--- src/rtl/conv3x3_window_mac.sv ---
// 3x3 valid-padding, stride-1 convolution engine: one output pixel per accepted
// pulse_start, fetched from synchronous-read pixel/weight memories, raster-ordered.
//
//  state | meaning
//  IDLE  | waiting for pulse_start
//  FETCH | issuing reads for taps k=0..8
//  DRAIN | last tap's data in flight, final accumulate
//  HOLD  | result presented, waiting for out_ready
module conv3x3_window_mac #(
  parameter int IMG_W  = 32,
  parameter int IMG_H  = 32,
  parameter int DATA_W = 8,
  parameter int ACC_W  = 24,
  parameter int ADDR_W = 10
) (
  input  logic                     clk,
  input  logic                     reset,
  input  logic                     pulse_start,
  output logic                     pix_rd_en,
  output logic [ADDR_W-1:0]        pix_addr,
  input  logic signed [DATA_W-1:0] pix_data,
  output logic [3:0]               w_addr,
  input  logic signed [DATA_W-1:0] w_data,
  output logic                     out_valid,
  input  logic                     out_ready,
  output logic signed [ACC_W-1:0]  out_data,
  output logic [7:0]               out_row,
  output logic [7:0]               out_col,
  output logic                     frame_done,
  output logic                     overrun
);

  typedef enum logic [1:0] {IDLE, FETCH, DRAIN, HOLD} state_t;

  state_t state, state_nxt;

  logic [3:0] k;
  logic [1:0] ki, kj;
  logic [7:0] row, col;
  logic signed [ACC_W-1:0] acc;
  logic acc_en;
  logic signed [2*DATA_W-1:0] prod;
  logic signed [ACC_W-1:0] prod_ext, sum;
  logic handshake, last_col, last_row;

  assign prod      = pix_data * w_data;
  assign prod_ext  = {{(ACC_W-2*DATA_W){prod[2*DATA_W-1]}}, prod};
  assign sum       = acc + prod_ext;
  assign handshake = (state == HOLD) && out_valid && out_ready;
  assign last_col  = (col == 8'(IMG_W-3));
  assign last_row  = (row == 8'(IMG_H-3));

  always_ff @(posedge clk or posedge reset) begin
    if (reset) state <= IDLE;
    else       state <= state_nxt;
  end

  always_comb begin
    state_nxt = state;
    pix_rd_en = 1'b0;
    pix_addr  = '0;
    w_addr    = '0;
    case (state)
      IDLE:  if (pulse_start) state_nxt = FETCH;
      FETCH: begin
        pix_rd_en = 1'b1;
        w_addr    = k;
        pix_addr  = ADDR_W'((int'(row) + int'(ki)) * IMG_W + int'(col) + int'(kj));
        if (k == 4'd8) state_nxt = DRAIN;
      end
      DRAIN: state_nxt = HOLD;
      HOLD:  if (out_ready) state_nxt = IDLE;
      default: state_nxt = IDLE;
    endcase
  end

  always_ff @(posedge clk or posedge reset) begin
    if (reset) begin
      k          <= '0;
      ki         <= '0;
      kj         <= '0;
      row        <= '0;
      col        <= '0;
      acc        <= '0;
      acc_en     <= 1'b0;
      out_valid  <= 1'b0;
      out_data   <= '0;
      out_row    <= '0;
      out_col    <= '0;
      frame_done <= 1'b0;
      overrun    <= 1'b0;
    end else begin
      // Read data trails its issue cycle by one, so accumulation is delayed to match.
      acc_en     <= (state == FETCH);
      frame_done <= 1'b0;
      if (acc_en) acc <= sum;

      if (state == IDLE && pulse_start) begin
        k   <= '0;
        ki  <= '0;
        kj  <= '0;
        acc <= '0;
      end

      if (state == FETCH) begin
        k <= k + 4'd1;
        if (kj == 2'd2) begin
          kj <= '0;
          ki <= ki + 2'd1;
        end else begin
          kj <= kj + 2'd1;
        end
      end

      if (state == DRAIN) begin
        out_data  <= sum;
        out_valid <= 1'b1;
        out_row   <= row;
        out_col   <= col;
      end

      if (handshake) begin
        out_valid <= 1'b0;
        if (last_col) begin
          col <= '0;
          if (last_row) begin
            row        <= '0;
            frame_done <= 1'b1;
          end else begin
            row <= row + 8'd1;
          end
        end else begin
          col <= col + 8'd1;
        end
      end

      if (pulse_start && state != IDLE) overrun <= 1'b1;
    end
  end

endmodule

--- config.mk ---
export PLATFORM = asap7
export DESIGN_NAME = conv3x3_window_mac
export DESIGN_NICKNAME = d
export VERILOG_FILES = /design/src/rtl/conv3x3_window_mac.sv
export SDC_FILE = /design/constraint.sdc
export NUM_CORES = 1
export LEC_CHECK = 0
export BUFFER_PORTS_ARGS = -buffer_cell BUFx4_ASAP7_75t_R
export CORE_ASPECT_RATIO = 0.7
export CORE_MARGIN = 1
export CORE_UTILIZATION = 65
export CORNER = WC
export CTS_CLUSTER_DIAMETER = 30
export DETAILED_ROUTE_END_ITERATION = 16
export PLACE_DENSITY = 0.87
export SETUP_SLACK_MARGIN = 30.0
export SLEW_MARGIN = 20
export SYNTH_ARGS = -nofsm -noshare
export SYNTH_HDL_FRONTEND = slang
export SYNTH_SLANG_ARGS = --single-unit
--- constraint.sdc ---
# times in ps, capacitances in fF
create_clock -name clk -period 2870 [get_ports clk]
set_clock_uncertainty 10 [all_clocks]
set_input_delay 143.5 -clock clk [delete_from_list [all_inputs] [get_ports clk]]
set_output_delay 143.5 -clock clk [all_outputs]
set_load 1 [all_outputs]
==> Yosys cells after proc, flatten, opt, wreduce, memory -nomap -nowiden <==
Cells that the tools add are included.
{ "totals": {"mem_count": 0, "reg_bits": 94, "mem_bits_rw": 0, "latchBits": 0, "rom_bits": 0} }
{ "op_classes": {"bitwise": 0, "order_cmp": 0, "shifts": 0, "reduce_logical": 11, "addsub": 9, "eq_ne": 10, "muxes": 24, "mul": 1, "div": 0} }
{ "op_table": {"columns": ["cell", "n"], "rows": [
  ["two-way mux 24 bit", 2],
  ["adder 24 x 16 -> 24 bit", 1],
  ["two-way mux 2 bit", 9],
  ["adder 8 x 1 -> 8 bit, second input constant", 2],
  ["== test 8 x 5 -> 1 bit, second input constant", 2],
  ["multiplier 8 x 8 -> 16 bit", 1],
  ["two-way mux 8 bit", 2],
  ["two-way mux 4 bit", 3],
  ["adder 10 x 2 -> 10 bit", 1],
  ["adder 10 x 8 -> 10 bit", 1],
  ["two-way mux 10 bit", 1],
  ["one-hot mux 2 bit (4 select lines)", 1],
  ["nonzero test 2 bit", 4],
  ["== test 2 bit, second input constant", 3],
  ["two-way mux 1 bit", 6],
  ["!= test 2 bit, second input constant", 3],
  ["adder 5 x 2 -> 5 bit", 1],
  ["adder 2 x 1 -> 2 bit, second input constant", 2],
  ["adder 4 x 1 -> 4 bit, second input constant", 1],
  ["== test 4 bit, second input constant", 1],
  ["logical AND 1 bit", 4],
  ["AND reduction 3 bit", 1],
  ["== test 2 x 1 -> 1 bit, second input constant", 1],
  ["logical NOT 2 bit", 1],
  ["AND reduction 2 bit", 1]
]} }

==> Longest topological paths before layout <==
Gate-level depths: netlist of the first run.
{ "depth": {"word_depth": 5, "depth_mapped": 22} }

==> Worst setup path before layout of the first run <==
Ideal clock, no wire load.
{ "synth_path": {"path_type": "input to register", "startpoint": "in pix_data[7]", "endpoint": "reg out_data[22]", "setup_time_ps": 34.8, "t_arrival_ps": 1343.4, "setup_slack_ps": 1481.9, "cell_stages": 22, "path_cell_list": "BUFx2 > BUFx2 > NAND2x1 > BUFx2 > BUFx2 > XNOR2x2 > FAx1 > FAx1 > INVx1 > FAx1 > NOR2x1 > FAx1 > OA31x2 > AO21x1 > OA21x2 > MAJx2 > AO21x1 > OA21x2 > AOI211x1 > AND4x1 > OR3x1 > AO21x1"} }
{ "synth_via": {"elab_chain_cells": 2} }
{ "synth_lines": {"columns": ["item", "line_no", "text"], "rows": [
  ["start, declared", "21", "input logic signed [DATA_W-1:0] pix_data,"],
  ["multiplier 8 x 8 -> 16 bit", "46", "assign prod = pix_data * w_data;"],
  ["adder 24 x 16 -> 24 bit", "48", "assign sum = acc + prod_ext;"],
  ["end signal, assigned", "116", "out_data <= sum;"],
  ["end, declared", "26", "output logic signed [ACC_W-1:0] out_data,"]
]} }
No other way between the ends.
A chain may end at the register's enable or synchronous reset.

==> Final worst setup path of the first run <==
{ "layout_path": {"startpoint": "in w_data[1]", "endpoint": "reg out_data[22]"} }
{ "layout_via": {"elab_chain_cells": 2} }
{ "layout_lines": {"columns": ["item", "line_no", "text"], "rows": [
  ["start, declared", "23", "input logic signed [DATA_W-1:0] w_data,"],
  ["multiplier 8 x 8 -> 16 bit", "46", null],
  ["adder 24 x 16 -> 24 bit", "48", null]
]} }
No other way between the ends.

==> summary.txt, run 1 <==
Detailed routing
  • Routed vias: 9,110
  • M3 wire len: 1.23 mm
  • Routed WL per cell: 1.85 µm
  • Vias per cell: 7.13
  • DR DRC count: 0
  • DRT M2 WL: 862 µm
  • Top Metal Used: M5
  • Total routed wirelength: 2.37 mm
  • DRT iter0 DRCs: 227
  • M4 WL: 238 µm
  • Final ANT Viol Nets: 0
  • TritonRoute pass-1 iters: 4

Setup path
  • CP bufs+invs: 3
  • Crit-path max cell delay: 154 ps
  • Startpoint types: input pin
  • Crit path from: w_data[1]
  • Crit path top cell by count: FAx1
  • Setup CP Type: in2reg
  • Critical path arrival: 1430 ps
  • Worst-path cell chain: BUFx4 -> XOR2x2 -> NAND2x1 -> BUFx2 -> XNOR2x2 -> FAx1 -> FAx1 -> INVx1 -> FAx1 -> NOR2x1 -> FAx1 -> OA31x2 -> AO21x1 -> OA21x2 -> MAJx2 -> AO21x1 -> OA21x2 -> AOI211x1 -> AND4x1 -> OR3x1 -> AO21x1
  • Slowest CP cell: FAx1
  • Required @ worst endpoint: 2925 ps
  • Largest delay contributor family on the critical path: adder cells
  • Critical Path End Type: flip-flop
  • Worst reg2reg startpoint: acc[4]
  • Critical-path maximum fanout: 29

Global routing
  • Number of global-route vias before repair: 8,379
  • Global-route wire length before repair: 3.94 mm
  • Total GRT Usage: 0.110
  • Pin count of the biggest net entering global routing: 60
  • Global route overflow: 0

CTS
  • Post-CTS Setup Bufs: 0
  • CTS tree: done
  • Clock Latency Late Sink: 95 ps
  • Clock Sinks: 94
  • Root buf cell: BUFx4
  • CTS H-Tree Depth: 3
  • Resize count post-CTS: 0
  • CTS Hold Bufs: 0
  • Clk slew on worst S/H paths: 39 ps
  • Longest Clk Path Bufs: 2
  • CTS Buf Count: 9

Synthesis
  • Simple-gate share of the synthesized area: 0.220
  • Post-synthesis register bit count: 94
  • Compound-Gate Fraction of Synth Area: 0.156
  • Primary FF master, synth: DFFASRHQNx1
  • Adder-cell share of the synthesized area: 0.128
  • Register area share after synthesis: 0.262
  • Library cells used by synthesis: 44
  • Largest family of logic cells by synthesized area: simple AND/OR/NAND/NOR gates
  • Synth Instances: 1,043
  • Post-synthesis xor/xnor area fraction: 0.151
  • Yosys warns: 1
  • FFs w/ async S/R, synth: 1.00
  • Post-Syn Area per Cell: 0.131 µm²
  • Synthesized area: 136 µm²

STA
  • Setup TNS: 0 ps
  • Fmax: 728 MHz
  • RSZ-0062 raised after global routing: false
  • Period minus WS final: 1375 ps
  • Setup ws final: 1495 ps
  • Worst slew margin: 0.231
  • Slew of the pin with the lowest slew margin: 246 ps
  • Final setup vio count: 0
  • Fin. max-slew vios: 0
  • Period utilization: 0.479
  • Final Hold Viols: 0

Status
  • Outcome: finished, final reports clean

Flow run
  • Max cap viols: 0

Finish
  • Final Net Count: 1,280
  • Leading cell types in the layout, fill and taps excluded: INVx1 (158), DFFASRHQNx1 (94), TIEHIx1 (94), BUFx4 (86), NAND2x1 (83)
  • Post-Layout Inst Area: 150 µm²
  • Layout cell share with drive strength beyond 1: 0.371
  • Commonest non-fill, non-tap cell in the layout: INVx1
  • Layout Utilization: 0.731
  • # diodes: 0
  • Area growth syn-to-layout: 9.82%

Place
  • Routability cong.: 0.580
  • Place WS: 1396 ps
  • Cell area after placement: 147 µm²
  • HPWL after detailed placement: 1.96 mm
  • I/O Buffers: 77

Floorplan
  • I/O pin count: 78
  • Starting Density: 0.666
  • Core Area: 205 µm²
  • Die area: 272 µm²
  • Chip height: 14.1 µm
  • Die boundary width: 19.3 µm
  • Rows: 44

Hold path
  • Worst Hold Class: reg2reg
  • Critical hold path startpoint: acc[2]
-- final timing paths --
| path | to | slack [ps] | cells past startpoint |
|---|---|---|---|
| max | out_data[22] | 1495 | 21 |
| min | acc[2] | 75 | 1 |
| max reg2reg | out_data[22] | 1653 | 20 |
| min reg2reg | acc[2] | 75 | 1 |
| max in group asynchronous | out_col[0] | 2491 | 5 |
| min in group asynchronous | out_data[19] | 90 | 2 |
-- flip-flops by register name (all words and copies together), names as in the netlist, 2 cells and up --
register,cells
row,8
out_data,24
out_row,8
k,4
acc,24
col,8
out_col,8
kj,2
state,2
ki,2
-- per-stage QoR --
| stage | std cells | hold WS, ps |
|---|---|---|
| final | 1278 | 74.5 |
| after global routing | 1278 | 73.5 |
| after detailed placement | 1259 | 76.1 |
| after global placement | 1255 | 76.0 |
| after floorplan | 1136 | 69.5 |
| after CTS | 1274 | 75.5 |
-- kinds of logic (layout without fill, tap and decap cells) --
group | count (synthesis) | count (layout)
AOI/OAI and AO/OA | 185 | 185
adders and majority gates | 92 | 92
buffers and inverters | 214 | 268
xor gates and xnor gates | 127 | 127
DFF | 94 | 94
and+or+nand+nor | 330 | 330
other | 1 | 94
-- synth_stat cells (all sizes together), types with 5 or more instances --
master       n  area [µm²]
OR4         10        1.02
OAI22       13        1.90
MAJ         18        2.36
AOI21        7       0.816
OA21        53        5.41
XOR2        41        6.59
NOR2        46        4.02
XNOR2       86        13.9
DFFASRHQN   94        35.6
FA          74        15.1
OR3         35        3.09
AND2        70        6.12
NAND2       83        7.26
OR5          5       0.583
OA211       14        1.63
AO21        56        4.93
AO31         5        1.17
OR2         33        2.97
OAI21       17        1.98
BUF         54        4.24
INV        160        7.01
AND3        28        2.46
OA22         6       0.875
AND4        13        1.33
-- cell type report --
class / instances / area [µm²]
Multi-Input combinational cell: 734 / 89.3
Fill cell: 1060 / 55.1
Sequential cell: 94 / 35.6
Timing Repair Buffer: 93 / 9.35
Inverter: 160 / 7.06
Tie cell: 94 / 4.11
Tap cell: 88 / 2.57
Clock buffer: 12 / 1.37
Clock inverter: 3 / 0.219
-- metal layers --
metal | vias up | track usage
M5 | 0 | 0.0136
M2 | 5165 | 0.272
M1 | 3342 | -
M3 | 540 | 0.224
M4 | 63 | 0.0239
M7 | - | 0
M6 | 0 | 0
-- worst reg2reg max path, delay by kind of cell, from the launching register on --
family,cells,stage delay (ps)
flip-flops,1,119
buffers and inverters,3,125
adder cells (fa/ha/maj),5,422
AO/OA/AOI/OAI,6,253
AND/OR/NAND/NOR,6,262
Power of run 1 is not shown: default switching activity piles up to over one toggle a cycle in this logic, so the estimate is an artifact.
==> run 2, diff against run 1 <==
--- a/config.mk
+++ b/config.mk
@@ -8,11 +8,11 @@
 export BUFFER_PORTS_ARGS = -buffer_cell BUFx4_ASAP7_75t_R
 export CORE_ASPECT_RATIO = 0.7
 export CORE_MARGIN = 1
-export CORE_UTILIZATION = 65
+export CORE_UTILIZATION = 56
 export CORNER = WC
 export CTS_CLUSTER_DIAMETER = 30
 export DETAILED_ROUTE_END_ITERATION = 16
-export PLACE_DENSITY = 0.87
+export PLACE_DENSITY = 0.8
 export SETUP_SLACK_MARGIN = 30.0
 export SLEW_MARGIN = 20
 export SYNTH_ARGS = -nofsm -noshare
==> constraint.sdc (replaced) <==
# times in ps, capacitances in fF
create_clock -name clk -period 1170 [get_ports clk]
set_clock_uncertainty 10 [all_clocks]
set_input_delay 58.5 -clock clk [delete_from_list [all_inputs] [get_ports clk]]
set_output_delay 58.5 -clock clk [all_outputs]
set_load 1 [all_outputs]
==> summary.txt, run 2 (synthesized netlist as in run 1, its figures left out) <==
STA
  • Final hold slack: 2.80 ps
  • Period minus WS final: 1095 ps
  • RSZ-0062 raised after global routing: false
  • Slew of the pin with the lowest slew margin: 243 ps
  • Worst slew margin: 0.241
  • Fmax: 913 MHz
  • Fin. max-slew vios: 0
  • Final setup vio count: 0
  • Period utilization: 0.936
  • Final Hold Viols: 0

Detailed routing
  • Routed WL per cell: 1.81 µm
  • DR DRC count: 0
  • Routed vias: 9,271
  • TritonRoute pass-1 iters: 4
  • DRT iter0 DRCs: 256
  • Vias per cell: 6.88
  • Total routed wirelength: 2.44 mm
  • Final ANT Viol Nets: 0

Floorplan
  • Die area: 311 µm²
  • Core Area: 241 µm²
  • I/O pin count: 78
  • Die boundary width: 20.6 µm
  • Chip height: 15.0 µm
  • Starting Density: 0.566
  • Rows: 48

Place
  • Routability cong.: 0.575
  • Cell area after placement: 152 µm²
  • HPWL after detailed placement: 2.03 mm
  • I/O Buffers: 77

CTS
  • Resize count post-CTS: 0
  • Longest Clk Path Bufs: 2
  • Clock Sinks: 94
  • Root buf cell: BUFx4
  • Clk slew on worst S/H paths: 41 ps
  • CTS H-Tree Depth: 3
  • CTS Buf Count: 9
  • Clock Latency Late Sink: 99 ps
  • CTS tree: done

Global routing
  • Total GRT Usage: 0.0972
  • Number of global-route vias before repair: 8,615
  • Global route overflow: 0
  • Global-route wire length before repair: 4.05 mm
  • Pin count of the biggest net entering global routing: 64

Finish
  • Commonest non-fill, non-tap cell in the layout: INVx1
  • Layout cell share with drive strength beyond 1: 0.404
  • # diodes: 0
  • Area growth syn-to-layout: 13.7%
  • Final Net Count: 1,340
  • Post-Layout Inst Area: 155 µm²
  • Leading cell types in the layout, fill and taps excluded: INVx1 (158), DFFASRHQNx1 (94), TIEHIx1 (94), BUFx4 (86), NAND2x1 (80)
  • Largest regs: acc: 24 flops, out_data: 24 flops

Setup path
  • Critical-path maximum fanout: 3
  • Required @ worst endpoint: 1229 ps
  • Crit-path max cell delay: 124 ps
  • Slowest CP cell: FAx1
  • Worst-path cell chain: FAx1 -> FAx1 -> XNOR2x2 -> FAx1 -> OA21x2 -> NOR2x1 -> FAx1 -> MAJx2 -> OR2x2 -> OA211x2 -> OR3x1 -> AO21x1 -> AO211x2 -> AOI211x1 -> AND4x1 -> OR3x1 -> AO21x1
  • Critical path arrival: 1154 ps
  • Critical Path End Type: flip-flop
  • Crit path top cell by count: FAx1
  • Startpoint types: flip-flop
  • Setup CP Type: reg2reg

Status
  • Outcome: finished, final reports clean

Flow run
  • Max cap viols: 0

Hold path
  • Worst Hold Class: in2async
## run 2: cell types whose count changed in the layout (fill, tap and decap cells not counted), sizes merged
cell,change
BUF,+61
## run 2: final timing paths
check	depth (start not counted)	slack, ps	from	to
setup / recovery	17	75	acc[5]	out_data[22]
hold / removal	2	3	reset	out_row[2]
setup reg to reg	17	75	acc[5]	out_data[22]
hold reg to reg	1	76	acc[2]	acc[2]
max in group asynchronous	3	913	reset	out_data[3]
min in group clk	3	19	pulse_start	overrun
## run 2: per-stage QoR
step	TNS, ps	worst slack [ps]	cells	util
after floorplan	-295	-61.6	1136	-
after global placement	-85.1	-18.4	1319	0.631
after detailed placement	-230	-46.2	1319	0.631
after CTS	0	41.8	1338	0.640
after global routing	0	28.1	1347	0.643
final	0	75.2	1347	0.643
## run 2: cell type report
class,instances,area (µm²)
Clock inverter,3,0.277
Clock buffer,13,1.68
Inverter,160,7.06
Fill cell,1306,85.8
Sequential cell,94,35.6
Timing Repair Buffer,153,13.8
Tap cell,96,2.80
Tie cell,94,4.11
Multi-Input combinational cell,734,89.6
## run 2: what timing repair did
action                                  in CTS  in global routing
endpoints found under the hold margin        3                  0
setup buffers                                1                  7
endpoints found under the setup margin       7                  7
pin swaps                                    1                 16
hold buffers                                 2                  0
## run 2: layer usage
metal  track usage  routed length, µm
M2           0.247                952
M3           0.191               1190
M4          0.0238                250
M5          0.0135                 43
M6               0                  0
M7               0                  0
## run 2: worst max-delay path, delay by kind of cell (launching register included)
family	cells	cell delay, ps
compound gates	6	270
xor+xnor	1	74
fa+ha+maj	5	403
flops	1	114
simple gates	5	194
Power of run 2 is left out for the same reason.
